**src/rtl/alu_pkg.sv**
```systemverilog
// Shared definitions for the multicycle ALU: datapath width, opcodes,
// FSM state encoding and flag bit positions.
package alu_pkg;

   localparam int ALU_WIDTH = 16;

   localparam logic [3:0] OP_ADD  = 4'd0;
   localparam logic [3:0] OP_SUB  = 4'd1;
   localparam logic [3:0] OP_AND  = 4'd2;
   localparam logic [3:0] OP_OR   = 4'd3;
   localparam logic [3:0] OP_XOR  = 4'd4;
   localparam logic [3:0] OP_NOT  = 4'd5;
   localparam logic [3:0] OP_SHL  = 4'd6;
   localparam logic [3:0] OP_SHR  = 4'd7;
   localparam logic [3:0] OP_MUL  = 4'd8;
   localparam logic [3:0] OP_DIV  = 4'd9;
   localparam logic [3:0] OP_PASS = 4'd10;

   typedef enum logic {
      ST_IDLE = 1'b0,
      ST_ITER = 1'b1
   } state_t;

   localparam int FLAG_V = 0;
   localparam int FLAG_C = 1;
   localparam int FLAG_N = 2;
   localparam int FLAG_Z = 3;

endpackage

```
**src/rtl/alu_iter_muldiv.sv**
```systemverilog
// Iterative unsigned MUL (right-shifting shift-add) and DIV (restoring) datapath.
// lo/hi present the partial state as it will be after the step now in progress.
module alu_iter_muldiv
   import alu_pkg::*;
#(
   parameter int WIDTH = ALU_WIDTH
) (
   input  logic             clk,
   input  logic             reset,
   input  logic             load,
   input  logic             step,
   input  logic             is_div,
   input  logic [WIDTH-1:0] a,
   input  logic [WIDTH-1:0] b,
   output logic [WIDTH-1:0] lo,
   output logic [WIDTH-1:0] hi
);

   logic [WIDTH-1:0] hi_r;
   logic [WIDTH-1:0] lo_r;
   logic [WIDTH-1:0] opd_r;
   logic [WIDTH:0]   mul_sum_s;
   logic [WIDTH:0]   div_sh_s;
   logic [WIDTH:0]   div_diff_s;

   // Next partial product / remainder:quotient for one iteration
   always_comb begin
      mul_sum_s  = {1'b0, hi_r} + (lo_r[0] ? {1'b0, opd_r} : {(WIDTH+1){1'b0}});
      div_sh_s   = {hi_r, lo_r[WIDTH-1]};
      div_diff_s = div_sh_s - {1'b0, opd_r};
      if (is_div) begin
         // A set top bit means the trial subtraction went negative: restore
         if (!div_diff_s[WIDTH]) begin
            hi = div_diff_s[WIDTH-1:0];
            lo = {lo_r[WIDTH-2:0], 1'b1};
         end else begin
            hi = div_sh_s[WIDTH-1:0];
            lo = {lo_r[WIDTH-2:0], 1'b0};
         end
      end else begin
         hi = mul_sum_s[WIDTH:1];
         lo = {mul_sum_s[0], lo_r[WIDTH-1:1]};
      end
   end

   // Operand capture and per-edge iteration state
   always_ff @(posedge clk or posedge reset) begin
      if (reset) begin
         hi_r  <= {WIDTH{1'b0}};
         lo_r  <= {WIDTH{1'b0}};
         opd_r <= {WIDTH{1'b0}};
      end else if (load) begin
         hi_r  <= {WIDTH{1'b0}};
         lo_r  <= a;
         opd_r <= b;
      end else if (step) begin
         hi_r  <= hi;
         lo_r  <= lo;
      end
   end

endmodule

```
**src/rtl/alu_multicycle.sv**
```systemverilog
// Sequential ALU feeding the accumulator: single-cycle ops complete on the start
// edge, MUL/DIV iterate WIDTH edges behind a busy/done handshake.
module alu_multicycle
   import alu_pkg::*;
#(
   parameter int WIDTH = ALU_WIDTH
) (
   input  logic             clk,
   input  logic             reset,
   input  logic             start,
   input  logic [3:0]       op,
   input  logic [WIDTH-1:0] a,
   input  logic [WIDTH-1:0] b,
   output logic [WIDTH-1:0] result,
   output logic [WIDTH-1:0] hi,
   output logic [3:0]       flags,
   output logic             busy,
   output logic             done,
   output logic             acc_we
);

   localparam int CW = $clog2(WIDTH);
   localparam logic [CW-1:0] CNT_LAST = CW'(WIDTH - 1);

   state_t           state_r;
   logic [CW-1:0]    cnt_r;
   logic             div_r;
   logic             load_s;
   logic             step_s;
   logic [WIDTH-1:0] iter_lo_s;
   logic [WIDTH-1:0] iter_hi_s;
   logic [WIDTH:0]   sum_s;
   logic [WIDTH:0]   shl_s;
   logic [WIDTH:0]   shr_s;
   logic [WIDTH-1:0] alu_res_s;
   logic             alu_c_s;
   logic             alu_v_s;

   function automatic logic [3:0] pack_flags(input logic [WIDTH-1:0] r,
                                             input logic c, input logic v);
      logic [3:0] f;
      f         = 4'b0000;
      f[FLAG_Z] = (r == {WIDTH{1'b0}});
      f[FLAG_N] = r[WIDTH-1];
      f[FLAG_C] = c;
      f[FLAG_V] = v;
      return f;
   endfunction

   alu_iter_muldiv #(.WIDTH(WIDTH)) u_iter (
      .clk    (clk),
      .reset  (reset),
      .load   (load_s),
      .step   (step_s),
      .is_div (div_r),
      .a      (a),
      .b      (b),
      .lo     (iter_lo_s),
      .hi     (iter_hi_s)
   );

   // Iteration datapath control
   always_comb begin
      if (state_r == ST_IDLE) begin
         load_s = start && ((op == OP_MUL) || ((op == OP_DIV) && (b != {WIDTH{1'b0}})));
         step_s = 1'b0;
      end else begin
         load_s = 1'b0;
         step_s = 1'b1;
      end
   end

   // Single-cycle result and carry/overflow
   always_comb begin
      sum_s     = {(WIDTH+1){1'b0}};
      shl_s     = {1'b0, a} << b[3:0];
      shr_s     = {a, 1'b0} >> b[3:0];
      alu_res_s = {WIDTH{1'b0}};
      alu_c_s   = 1'b0;
      alu_v_s   = 1'b0;
      case (op)
         OP_ADD: begin
            sum_s     = {1'b0, a} + {1'b0, b};
            alu_res_s = sum_s[WIDTH-1:0];
            alu_c_s   = sum_s[WIDTH];
            alu_v_s   = (a[WIDTH-1] == b[WIDTH-1]) && (sum_s[WIDTH-1] != a[WIDTH-1]);
         end
         OP_SUB: begin
            sum_s     = {1'b0, a} - {1'b0, b};
            alu_res_s = sum_s[WIDTH-1:0];
            alu_c_s   = sum_s[WIDTH];
            alu_v_s   = (a[WIDTH-1] != b[WIDTH-1]) && (sum_s[WIDTH-1] != a[WIDTH-1]);
         end
         OP_AND:  alu_res_s = a & b;
         OP_OR:   alu_res_s = a | b;
         OP_XOR:  alu_res_s = a ^ b;
         OP_NOT:  alu_res_s = ~a;
         // Extra guard bit catches the last bit shifted out (zero for amount 0)
         OP_SHL: begin
            alu_res_s = shl_s[WIDTH-1:0];
            alu_c_s   = shl_s[WIDTH];
         end
         OP_SHR: begin
            alu_res_s = shr_s[WIDTH:1];
            alu_c_s   = shr_s[0];
         end
         OP_PASS: alu_res_s = b;
         default: alu_res_s = {WIDTH{1'b0}};
      endcase
   end

   // Control FSM with registered result, flags and handshake
   always_ff @(posedge clk or posedge reset) begin
      if (reset) begin
         state_r <= ST_IDLE;
         cnt_r   <= {CW{1'b0}};
         div_r   <= 1'b0;
         result  <= {WIDTH{1'b0}};
         hi      <= {WIDTH{1'b0}};
         flags   <= 4'b0000;
         busy    <= 1'b0;
         done    <= 1'b0;
         acc_we  <= 1'b0;
      end else begin
         done   <= 1'b0;
         acc_we <= 1'b0;
         case (state_r)
            ST_IDLE: begin
               if (start) begin
                  if (load_s) begin
                     state_r <= ST_ITER;
                     cnt_r   <= {CW{1'b0}};
                     div_r   <= (op == OP_DIV);
                     busy    <= 1'b1;
                  end else if (op == OP_DIV) begin
                     result <= {WIDTH{1'b1}};
                     hi     <= a;
                     flags  <= pack_flags({WIDTH{1'b1}}, 1'b0, 1'b1);
                     done   <= 1'b1;
                     acc_we <= 1'b1;
                  end else if (op > OP_PASS) begin
                     done   <= 1'b1;
                  end else begin
                     result <= alu_res_s;
                     hi     <= {WIDTH{1'b0}};
                     flags  <= pack_flags(alu_res_s, alu_c_s, alu_v_s);
                     done   <= 1'b1;
                     acc_we <= 1'b1;
                  end
               end
            end
            ST_ITER: begin
               cnt_r <= cnt_r + CW'(1);
               if (cnt_r == CNT_LAST) begin
                  state_r <= ST_IDLE;
                  busy    <= 1'b0;
                  done    <= 1'b1;
                  acc_we  <= 1'b1;
                  result  <= iter_lo_s;
                  hi      <= iter_hi_s;
                  if (div_r) begin
                     flags <= pack_flags(iter_lo_s, 1'b0, 1'b0);
                  end else begin
                     flags <= pack_flags(iter_lo_s, iter_hi_s != {WIDTH{1'b0}},
                                         iter_hi_s != {WIDTH{1'b0}});
                  end
               end
            end
            default: begin
               state_r <= ST_IDLE;
               busy    <= 1'b0;
            end
         endcase
      end
   end

endmodule
```
**config.mk**
```make
export PLATFORM = ihp-sg13g2
export DESIGN_NAME = alu_multicycle
export DESIGN_NICKNAME = d
export VERILOG_FILES = /design/src/rtl/alu_pkg.sv /design/src/rtl/alu_iter_muldiv.sv /design/src/rtl/alu_multicycle.sv
export SDC_FILE = /design/constraint.sdc
export NUM_CORES = 1
export LEC_CHECK = 0
export BUFFER_PORTS_ARGS = -buffer_cell sg13g2_buf_4
export CAP_MARGIN = 20
export CORE_MARGIN = 30
export CORE_UTILIZATION = 30
export CTS_BUF_LIST = sg13g2_buf_2 sg13g2_buf_4 sg13g2_buf_8
export CTS_CLUSTER_SIZE = 4
export DETAILED_ROUTE_END_ITERATION = 8
export PLACE_DENSITY = 0.44
export SLEW_MARGIN = 20
export SYNTH_ARGS = -nofsm -noshare
export SYNTH_HDL_FRONTEND = slang
export SYNTH_SLANG_ARGS = --single-unit
```
**constraint.sdc**
```tcl
create_clock -name clk -period 2.8 [get_ports clk]
set_input_delay 0.14 -clock clk [delete_from_list [all_inputs] [get_ports clk]]
set_output_delay 0.14 -clock clk [all_outputs]
set_load 0.01 [all_outputs]
```
=== Word-level counts from Yosys, hierarchy flattened ===
Cells that the tools add are included.

* Register bits: 93
* Bits in latches: 0
* RAM bits: 0
* ROM bits: 0
* Input bits: 39
* Output and inout port bits: 39
* Memories kept: 0

* Add/subtract/negate cells: 5
* Multiply operators: 0
* Divide/modulo/power cells: 0
* Order comparisons: 1
* Eq/ne operators: 20
* Shift-type cells: 2
* Muxes and demuxes: 53
* Bitwise logic cells: 5
* Reduce and logical (&&, ||, !) cells: 15

{| class="wikitable"
|+ Operators with widths
! operator !! count
|-
| 16-bit two-way mux || 18
|-
| 16-bit case mux with 9 select lines || 1
|-
| 16-bit case mux with 2 select lines || 2
|-
| 16-bit zero test || 2
|-
| 16-bit nonzero test || 2
|-
| 4-bit two-way mux || 7
|-
| 16-bit by 16-bit adder with 17-bit output || 1
|-
| 16-bit by 17-bit adder with 17-bit output || 1
|-
| 16-bit by 4-bit left shift with 17-bit output || 1
|-
| 17-bit by 4-bit >> shifter with 17-bit output || 1
|-
| 16-bit by 16-bit subtractor with 17-bit output || 1
|-
| 17-bit by 16-bit subtractor with 17-bit output || 1
|-
| 16-bit AND || 1
|-
| 4-bit by 3-bit == test with 1-bit output, second input constant || 4
|-
| 4-bit == test, second input constant || 4
|-
| 1-bit two-way mux || 16
|-
| 16-bit inverter || 1
|-
| 16-bit bitwise OR || 1
|-
| 4-bit case mux with 2 select lines || 2
|-
| 16-bit bitwise XOR || 1
|-
| 1-bit case mux with 2 select lines || 5
|-
| 4-bit by 2-bit == test with 1-bit output, second input constant || 2
|-
| 2-bit inequality test, second input constant || 3
|-
| 3-bit AND reduction || 2
|-
| other kinds (16) || 21
|}

=== Logic depth before layout (Yosys ltp) ===
Gate-level depths: netlist of run 1.

* Word-level depth: 9
* Gate-level depth with buffers: 20
* Mapped depth without buffers: 13

=== Modules after synthesis ===
From an unflattened synthesis of run 1, not the netlist that was laid out.

* Cells, all modules: 1755
* Area, all modules: 21445.6 um2

{| class="wikitable"
|+ By module, submodules not included
! module !! times used !! cells an instance !! area each (um2) !! sequential area each (um2)
|-
| alu_multicycle || 1 || 986 || 11882.4 || 2155.5
|-
| alu_iter_muldiv || 1 || 769 || 9563.2 || 2351.5
|}

=== Worst setup path after synthesis of run 1 ===
No wires, ideal clock.

* Kind: register to register
* Start point: register u_iter.opd_r[1]
* End point: register flags[0]
* Library setup time: 0.135 ns
* Arrival time: 2.080 ns
* Required time: 2.665 ns
* Path slack: 0.585 ns
* Stages on the path, launching flop included: 19
* Path through: dfrbpq_1 buf_8 a22oi_1 buf_4 or3_1 a221oi_1 buf_4 nand3_1 buf_2 and3_1 buf_2 mux2_1 nor4_1 a221oi_1 buf_2 nand3b_1 or4_1 nor4_2 a221oi_1

* Longest elaborated chain between the ends: 7

{| class="wikitable"
|+ RTL lines
! item !! line !! text
|-
| start, declared || alu_iter_muldiv.sv:21 || <nowiki>logic [WIDTH-1:0] opd_r;</nowiki>
|-
| start signal, assigned || alu_iter_muldiv.sv:51 || <nowiki>opd_r <= {WIDTH{1'b0}};</nowiki>
|-
| 16-bit two-way mux / 17-bit by 16-bit subtractor with 17-bit output (equally long branches) || alu_iter_muldiv.sv:28, alu_iter_muldiv.sv:30 ||
|-
| 16-bit by 17-bit adder with 17-bit output / 16-bit two-way mux (equally long branches) || alu_iter_muldiv.sv:28, alu_iter_muldiv.sv:33 ||
|-
| 16-bit two-way mux (*) || alu_iter_muldiv.sv:31 || <nowiki>if (is_div) begin</nowiki>
|-
| 16-bit nonzero test (*) || alu_multicycle.sv:165 || <nowiki>iter_hi_s != {WIDTH{1'b0}});</nowiki>
|-
| 2-bit two-way mux (*) || alu_multicycle.sv:161 || <nowiki>if (div_r) begin</nowiki>
|-
| 4-bit two-way mux (*) || alu_multicycle.sv:154 || <nowiki>if (cnt_r == CNT_LAST) begin</nowiki>
|-
| 4-bit case mux with 2 select lines (*) || alu_multicycle.sv:127 || <nowiki>case (state_r)</nowiki>
|-
| end signal, assigned || alu_multicycle.sv:138 || <nowiki>flags <= pack_flags({WIDTH{1'b1}}, 1'b0, 1'b1);</nowiki>
|-
| end signal, assigned || alu_multicycle.sv:162 || <nowiki>flags <= pack_flags(iter_lo_s, 1'b0, 1'b0);</nowiki>
|-
| end signal, assigned || alu_multicycle.sv:164 || <nowiki>flags <= pack_flags(iter_lo_s, iter_hi_s != {WIDTH{1'b0}},</nowiki>
|-
| end, declared || alu_multicycle.sv:16 || <nowiki>output logic [3:0] flags,</nowiki>
|}

Mark *: on every way between the ends. The rest lies on a longest branch, timed or not. The select of a mux whose other input is x is not followed.
A chain may end at the register's enable or synchronous reset.

=== Worst setup path in the final report of run 1 ===
Ends and elaborated chain as after synthesis.

==> results of run 1 <==
==> routing by layer <==
metal / track usage [%] / vias to the layer above / wire length, um
Metal2: 19.6 / 6227 / 33700
Metal3: 13.4 / 445 / 30900
Metal5: 0 / - / 79
Metal1: - / 6300 / -
Metal4: 0.219 / 9 / 2940
==> metrics by stage <==
step / hold slack (ns) / setup TNS, ns
after floorplan: 0.270 / 0
after global placement: 0.278 / 0
after detailed placement: 0.284 / 0
after CTS: 0.0926 / 0
after global routing: 0.0998 / -0.00103
final: 0.110 / 0
==> layout by cell type, fill, tap and decap left out, types with 40 or more instances in the layout <==
cell	netlist	layout
nand2_1	206	205
nand3_1	63	63
a21oi_1	132	132
buf_1	154	218
a221oi_1	68	68
a21o_1	40	40
nor2_1	145	145
o21ai_1	186	186
dfrbpq_1	92	92
nand2b_1	57	57
mux2_1	61	61
inv_1	66	70
buf_4	16	79
xnor2_1	54	54
a22oi_1	64	64
==> registers in the layout, indices dropped and copies added (netlist names) <==
signal	flops
div_r	1
acc_we	1
u_iter.hi_r	16
busy	1
u_iter.lo_r	16
result	15
cnt_r	4
u_iter.opd_r	16
state_r	1
flags	4
hi	16
done	1
==> final timing paths <==
| kind | cells past startpoint | endpoint |
|---|---|---|
| min reg2reg | 2 | hi[0]$_DFFE_PP0P_ |
| min | 3 | div_r$_DFFE_PP0P_ |
| max reg2reg | 15 | flags[0]$_DFFE_PP0P_ |
| min in group asynchronous | 2 | hi[1]$_DFFE_PP0P_ |
| max | 15 | flags[0]$_DFFE_PP0P_ |
| max in group asynchronous | 5 | u_iter.opd_r[2]$_DFFE_PP0P_ |
==> cell type report <==
| class | count | area [um2] |
|---|---|---|
| inverter | 70 | 388 |
| sequential | 92 | 4510 |
| clock inverter | 4 | 21.8 |
| multi-input combinational | 1342 | 13900 |
| fill | 4795 | 46700 |
| timing repair buffer | 309 | 2840 |
| clock buffer | 17 | 401 |
==> timing repair <==
item	in CTS	in global routing
setup buffers	0	7
endpoints found under the hold margin	0	0
resized for setup	0	3
endpoints found under the setup margin	0	4
==> kinds of logic (layout without fill, tap and decap cells) <==
| family | count (synthesis) | count (layout) |
|---|---|---|
| AOI/OAI and AO/OA | 491 | 491 |
| xor gates and xnor gates | 78 | 78 |
| buffers and inverters | 301 | 400 |
| DFF | 92 | 92 |
| muxes | 73 | 73 |
| and+or+nand+nor | 700 | 700 |
==> power groups by stage <==
stage / sequential, mW / clock, mW / combinational (mW)
2_1_floorplan: 2.79 / 0 / 4.15
5_1_grt: 3.04 / 0.876 / 6.26
4_1_cts: 2.98 / 0.832 / 5.61
3_3_place_gp: 3.00 / 0 / 5.59
6_report: 2.98 / 0.815 / 5.68
3_5_place_dp: 3.00 / 0 / 5.57
==> worst max-delay path, delay by kind of cell (launching register included) <==
family / cells / cell delay (ns)
AO/OA/AOI/OAI: 6 / 1.05
AND/OR/NAND/NOR: 5 / 0.52
buffers and inverters: 3 / 0.42
flip-flops: 1 / 0.28
multiplexers: 1 / 0.21
==> results.cfg, run 1 <==
[outcome]
outcome = finished, violations left
violations = fanout limit

[final_layout]
synthToLayoutAreaGrowth_pct = 5.27
fin_util_pct = 32.0
design_area_mm2 = 0.0220
antenna_cells = 0
final_layout_size_suffix_gt1_share_pct = 6.98
layout.cells.non_filler = 1834
final_nets = 1871

[route]
post_drt_wl_per_cell_um = 36.9
avgViaCountPerCell = 7.08
dr_total_vias = 12981
ant_nets = 0
dr.pass1.iters = 5
drc = 0
drtIter0Drc = 975
wl_um = 67700

[worst_setup_path]
path_class = reg2reg
critical-path-slowest-cell = dfrbpq_1
crit_fanout = 7
worstPathRequired_ns = 2.89
cp.arrival_ns = 2.69
path_cells = a22oi_1 -> or3_1 -> a221oi_1 -> nand3_1 -> buf_4 -> nand4_1 -> a22oi_1 -> buf_1 -> a221oi_1 -> mux2_1 -> a221oi_1 -> buf_1 -> or3_1 -> nor4_2 -> a221oi_1
crit_path_start = u_iter.opd_r[1]$_DFFE_PP0P_
end_kind = flip-flop
r2r-start = u_iter.opd_r[1]$_DFFE_PP0P_
slowest_delay_ns = 0.28
r2r_slack_ns = 0.20
path_common_cell = a221oi_1
critPathLaunchType = flip-flop

[sta]
drv_fanout = 1
worstMarginPinSlew_ns = 0.485
fmax_ghz = 0.385
layout_worst_path_cycle_share_pct = 92.8
slew_headroom_pct = 80.6
slew_viol_final = 0
setup_slack_ns = 0.201
finalHoldViolCount = 0
finalClockSkew_ns = 0.0150
setup_violations = 0
min_period_ns = 2.60

[synth]
yosys_warnings = 1
netlist_top_cells_count = nand2_1 (206), o21ai_1 (186), buf_1 (154)
synth_area_mm2 = 0.0209
ys_ff_latch = 92
synth_area_leaders = dfrbpq_1 (22%), o21ai_1 (8.1%), nand2_1 (7.1%), a21oi_1 (5.7%), buf_1 (5.3%)
syn_nets = 1774
avgSynthCellArea_um2 = 12.1
synth_compound_area_share_pct = 24.3
yosysMostFrequentCell = nand2_1
ys_types = 40
synth_ff_type = dfrbpq_1
synth_top_area_share_pct = 21.6
synthSimpleGateAreaFrac_pct = 29.0
synth_comb_area_leader = simple AND/OR/NAND/NOR gates
netlist_instances = 1735
synth.area.mux_share_pct = 7.48
synthXorXnorAreaFrac_pct = 5.41
synth_top_cell_by_area = dfrbpq_1
ys_seq_area_share_pct = 21.6

[place]
io_buffers = 77
place_ws_ns = 0.176
dpl.cell_count = 1806
gp_congestion = 0.525
placed_area_mm2 = 0.0215
hpwlAfterDp_um = 56600

[die]
design.core.area_mm2 = 0.0687
rows = 69
boundaryPins = 78
initial_core_util_pct = 30.4
die_h_um = 324
chipWidth_um = 324
taps = 0
die_area_mm2 = 0.105

[global_routing]
grt_pass1_wl_um = 99200
antenna_found_initial = 0
grt_max_degree = 17
grt_pass1_vias = 13024
global_route.usage.total_pct = 8.16
gr-total-overflow = 0

[clock_network]
cts-root-buf = buf_8
h-tree-depth = 4
cts_tree = built
cts_sinks = 92
insertion_delay_ns = 0.24
clk_pin_slew_ns = 0.03
clock_path_buffers = 2
cts_made_buffers = 17
cts_hold_buf = 0

[power]
p_seq_share_pct = 31.4
p_leak_nw = 2980
p_comb_share_pct = 60.0
power.switching_mw = 4.18
power_density_mw_per_mm2 = 430
swShare_pct = 44.1
clkPwrFrac_pct = 8.6
ir_drop_mv = 9.66
power_mw = 9.47
p_int_mw = 5.29

[min_path]
hp-start = op[0]
hold_path_class = in2reg

[job]
drv_cap = 0
Note: power is estimated with default switching activity, not from simulation.
==> run 2: changes to the inputs <==
- CELL_PAD_IN_SITES_DETAIL_PLACEMENT: not set -> 0
- CELL_PAD_IN_SITES_GLOBAL_PLACEMENT: not set -> 1
- PLACE_DENSITY: 0.44 -> 0.55
==> run 2 against run 1 <==
  * The flow still finishes with violations (fanout limit)
  * Total power up 0.19%
  * Maximum frequency up 0.74%
  * Flip-flop and latch count unchanged
  * Critical path type unchanged
  * Highest routed layer unchanged
==> results.cfg, run 2 (synthesized netlist as in run 1, its figures left out) <==
[die]
initial_core_util_pct = 30.4
taps = 0
chipWidth_um = 324
boundaryPins = 78
die_h_um = 324
rows = 69
design.core.area_mm2 = 0.0687
die_area_mm2 = 0.105

[final_layout]
design_area_mm2 = 0.0221
synthToLayoutAreaGrowth_pct = 5.83
fin_util_pct = 32.2
final_cell_mix = buf_1 (225), nand2_1 (205), o21ai_1 (186), nor2_1 (145), a21oi_1 (131)
layout_commonest_cell = buf_1
final_layout_size_suffix_gt1_share_pct = 7.43
antenna_cells = 0
final_nets = 1881

[sta]
setup_slack_ns = 0.220
slew_headroom_pct = 72.7
holdWs_ns = 0.127
min_period_ns = 2.58
worstMarginPinSlew_ns = 0.685
slew_viol_final = 0
finalHoldViolCount = 0
layout_worst_path_cycle_share_pct = 92.1
finalClockSkew_ns = 0.00975
fmax_ghz = 0.388
drv_fanout = 1
finalSetupTns_ns = 0
setup_violations = 0

[route]
post_drt_wl_per_cell_um = 37.0
dr.pass1.iters = 5
drc = 0
dr_total_vias = 12998
wl_um = 68200
drtIter0Drc = 861
ant_nets = 0
avgViaCountPerCell = 7.05

[clock_network]
clock_path_buffers = 2
clk_pin_slew_ns = 0.03
cts_sinks = 92
h-tree-depth = 4
cts_tree = built
cts-root-buf = buf_8
cts_made_buffers = 17
cts_hold_buf = 0
insertion_delay_ns = 0.24

[outcome]
violations = fanout limit
outcome = finished, violations left

[worst_setup_path]
crit_path_start = u_iter.hi_r[0]$_DFFE_PP0P_
cp.arrival_ns = 2.69
critPathLaunchType = flip-flop
path_class = reg2reg
worstPathRequired_ns = 2.91
end_kind = flip-flop
r2r-start = u_iter.hi_r[0]$_DFFE_PP0P_
crit_fanout = 7

[global_routing]
grt_max_degree = 17
grt_pass1_wl_um = 100000
global_route.usage.total_pct = 8.25
gr-total-overflow = 0
antenna_found_initial = 0
grt_pass1_vias = 12942

[power]
power_density_mw_per_mm2 = 429
ir_drop_mv = 12.5
p_leak_nw = 2960

[place]
placed_area_mm2 = 0.0216
hpwlAfterDp_um = 57100
gp_congestion = 0.529
io_buffers = 77
place_ws_ns = -0.0472

[job]
drv_cap = 0

[min_path]
hp-start = b[8]
hold_path_class = in2reg
run 2: final timing paths:
path	cells past startpoint	endpoint	slack, ns
min in group asynchronous	2	u_iter.lo_r[0]$_DFFE_PP0P_	0.42
max in group asynchronous	5	result[14]$_DFFE_PP0P_	1.70
max	17	flags[1]$_DFFE_PP0P_	0.22
min	3	u_iter.opd_r[8]$_DFFE_PP0P_	0.13
max reg2reg	17	flags[1]$_DFFE_PP0P_	0.22
min reg2reg	2	hi[1]$_DFFE_PP0P_	0.29
run 2: area by class of cell:
class                           count  area, um2
Clock inverter                      4       21.8
Inverter                           70        390
Sequential cell                    92       4510
Fill cell                        4858      46600
Clock buffer                       17        401
Timing Repair Buffer              319       2940
Multi-Input combinational cell   1342      13900
run 2: metal layers:
metal / vias to the layer above / part of all wire, % / wire length [um] / GRT usage, %
Metal1: 6324 / - / - / -
Metal2: 6249 / 50 / 33800 / 19.8
Metal3: 421 / 45 / 31000 / 13.5
Metal4: 4 / 5.0 / 3400 / 0.363
Metal5: - / 0.056 / 38 / 0
run 2: critical path, stage by stage (launching register included):
cell      delay (ns)
dfrbpq_1        0.18
buf_1           0.15
nand2b_1        0.13
a221oi_1        0.12
o21ai_1         0.15
nand4_1         0.14
buf_2           0.11
a221oi_1        0.20
buf_2           0.14
buf_2           0.12
nand3_1         0.10
xnor2_1         0.10
mux2_1          0.17
nand3_1         0.10
nor4_1          0.14
nand4_1         0.19
o21ai_1         0.15
a22oi_1         0.07
run 2: power breakdown:
group	total (mW)	internal (mW)	switching, mW
sequential	3.00	2.61	0.395
clock	0.814	0.447	0.364
combinational	5.68	2.30	3.37
run 2: through the flow:
step	total power, mW	std cells
detailed placement	8.52	1814
global route	10.2	1844
floorplan	6.94	1735
global placement	8.54	1814
finish	9.49	1844
CTS	9.38	1836
run 2: what timing repair did:
item,in CTS,in global routing
pin swaps,1,14
setup endpoints to repair,1,3
setup buffers,1,8
cloned,0,0
resized for setup,0,11
==> run 3: changes to the inputs <==
- CELL_PAD_IN_SITES_DETAIL_PLACEMENT: 0 -> 1
- CELL_PAD_IN_SITES_GLOBAL_PLACEMENT: 1 -> 2
- CTS_BUF_LIST: sg13g2_buf_2 sg13g2_buf_4 sg13g2_buf_8 -> sg13g2_buf_2
- PLACE_DENSITY: 0.55 -> 0.66
==> run 3 against run 2 <==
  * The run still ends with fanout limit unresolved
  * Maximum frequency down 3.5%
  * Combinational power up 2%
  * Sequential power about the same
  * Largest power group unchanged
==> results.cfg, run 3 (synthesized netlist as in run 1, its figures left out) <==
[outcome]
outcome = finished, violations left
violations = fanout limit

[worst_setup_path]
crit_fanout = 8
path_class = reg2reg
critPathLaunchType = flip-flop
worstPathRequired_ns = 3.03
path_cells = buf_2 -> nor2_2 -> or3_1 -> a221oi_1 -> nand3_1 -> buf_2 -> nand4_1 -> a22oi_1 -> buf_1 -> a221oi_1 -> or3_1 -> nand3_1 -> and2_1 -> mux2_1 -> a22oi_1 -> o21ai_1
cp_top_family = simple AND/OR/NAND/NOR gates
cp.arrival_ns = 2.91
slowest_delay_ns = 0.28
worst-path-buf-inv = 3
critical-path-slowest-cell = a221oi_1
end_kind = flip-flop

[place]
hpwlAfterDp_um = 59500
place_ws_ns = 0.0339
dpl.cell_count = 1805
io_buffers = 77
gp_congestion = 0.500

[sta]
min_period_ns = 2.67
finalHoldViolCount = 0
fmax_ghz = 0.374
layout_worst_path_cycle_share_pct = 95.5
holdWs_ns = 0.135
setup_violations = 0
setup_slack_ns = 0.126
worstMarginPinSlew_ns = 0.566
slew_viol_final = 0
slew_headroom_pct = 77.4
drv_fanout = 1
finalClockSkew_ns = 0.0276

[clock_network]
cts_made_buffers = 17
cts_sinks = 92
insertion_delay_ns = 0.37
cts-root-buf = buf_2
cts_tree = built
clock_path_buffers = 2
h-tree-depth = 4
clk_pin_slew_ns = 0.09

[die]
die_area_mm2 = 0.105
taps = 0
boundaryPins = 78
initial_core_util_pct = 30.4
chipWidth_um = 324
die_h_um = 324
rows = 69
design.core.area_mm2 = 0.0687

[route]
avgViaCountPerCell = 7.08
wl_metal4_um = 2690
post_drt_wl_per_cell_um = 38.5
wl_um = 71200
dr_total_vias = 13103
wl_metal3_um = 31900
drc = 0
topRoutingLayerUsed = Metal5
dr.pass1.iters = 4
wl_metal2_um = 36600
ant_nets = 0
drtIter0Drc = 915

[final_layout]
layout.cells.non_filler = 1852
final_nets = 1889
fin_util_pct = 32.0
final_cell_mix = buf_1 (222), nand2_1 (205), o21ai_1 (186), nor2_1 (145), a21oi_1 (132)
synthToLayoutAreaGrowth_pct = 5.14
layout_commonest_cell = buf_1
final_layout_size_suffix_gt1_share_pct = 7.56
antenna_cells = 0

[min_path]
hold_path_class = in2async

[global_routing]
grt_pass1_wl_um = 104000
grt_max_degree = 17
global_route.usage.total_pct = 8.59
antenna_found_initial = 0
grt_pass1_vias = 13355
gr-total-overflow = 0

[power]
ir_drop_mv = 11.3
power_mw = 9.21
p_leak_nw = 2820
power_density_mw_per_mm2 = 419

[job]
drv_cap = 0
==> run 3: cell count changes in the layout (fill, tap and decap cells not counted), sizes merged <==
cell / previous run / this run
buf: 336 / 338
dlygate4sd3: 0 / 6
==> run 3: metrics by stage <==
stage	area (um2)	setup TNS, ns
global route	22000	-0.255
global placement	21500	0
CTS	21800	0
floorplan	20900	0
finish	22000	0
detailed placement	21500	0
==> run 3: worst register-to-register path, stage by stage (launching register included) <==
cell and delay [ns]:
dfrbpq_1 0.25, buf_2 0.16, nor2_2 0.09, or3_1 0.18
a221oi_1 0.25, nand3_1 0.14, buf_2 0.12, nand4_1 0.06
a22oi_1 0.12, buf_1 0.14, a221oi_1 0.28, or3_1 0.19
nand3_1 0.13, and2_1 0.13, mux2_1 0.16, a22oi_1 0.10
o21ai_1 0.07
==> run 3: final timing paths <==
kind,endpoint,depth (start not counted),slack (ns),startpoint
min in group clk,u_iter.opd_r[5]$_DFFE_PP0P_,4,0.17,b[5]
max,hi[13]$_DFFE_PP0P_,16,0.13,u_iter.hi_r[1]$_DFFE_PP0P_
max in group asynchronous,busy$_DFFE_PP0P_,5,1.90,reset
max reg2reg,hi[13]$_DFFE_PP0P_,16,0.13,u_iter.hi_r[1]$_DFFE_PP0P_
min,hi[12]$_DFFE_PP0P_,2,0.13,reset
min reg2reg,hi[9]$_DFFE_PP0P_,2,0.30,hi[9]$_DFFE_PP0P_
==> run 3: layout make-up <==
| type | instances | area (um2) |
|---|---|---|
| inverters | 70 | 388 |
| fillers | 5311 | 46700 |
| multi-input cells | 1342 | 13900 |
| repair buffers | 327 | 3050 |
| clock inverters | 4 | 21.8 |
| clock buffers | 17 | 154 |
| flip-flops and latches | 92 | 4510 |
==> run 3: layer usage <==
layer / vias to the layer above / track usage [%]
Metal1: 6349 / -
Metal2: 6428 / 21.2
Metal3: 324 / 13.6
Metal4: 2 / 0.335
Metal5: - / 0
==> run 3: power breakdown <==
group	internal, mW	total [mW]	switching (mW)
sequential	2.59	2.98	0.392
clock	0.124	0.449	0.322
combinational	2.29	5.79	3.50
total	5.00	9.21	4.22
==> run 3: what timing repair did <==
action / CTS / global route
endpoints found under the setup margin: 0 / 14
setup buffers: 0 / 20
gates resized for setup: 0 / 11
hold buffers: 4 / 2
endpoints found under the hold margin: 4 / 2
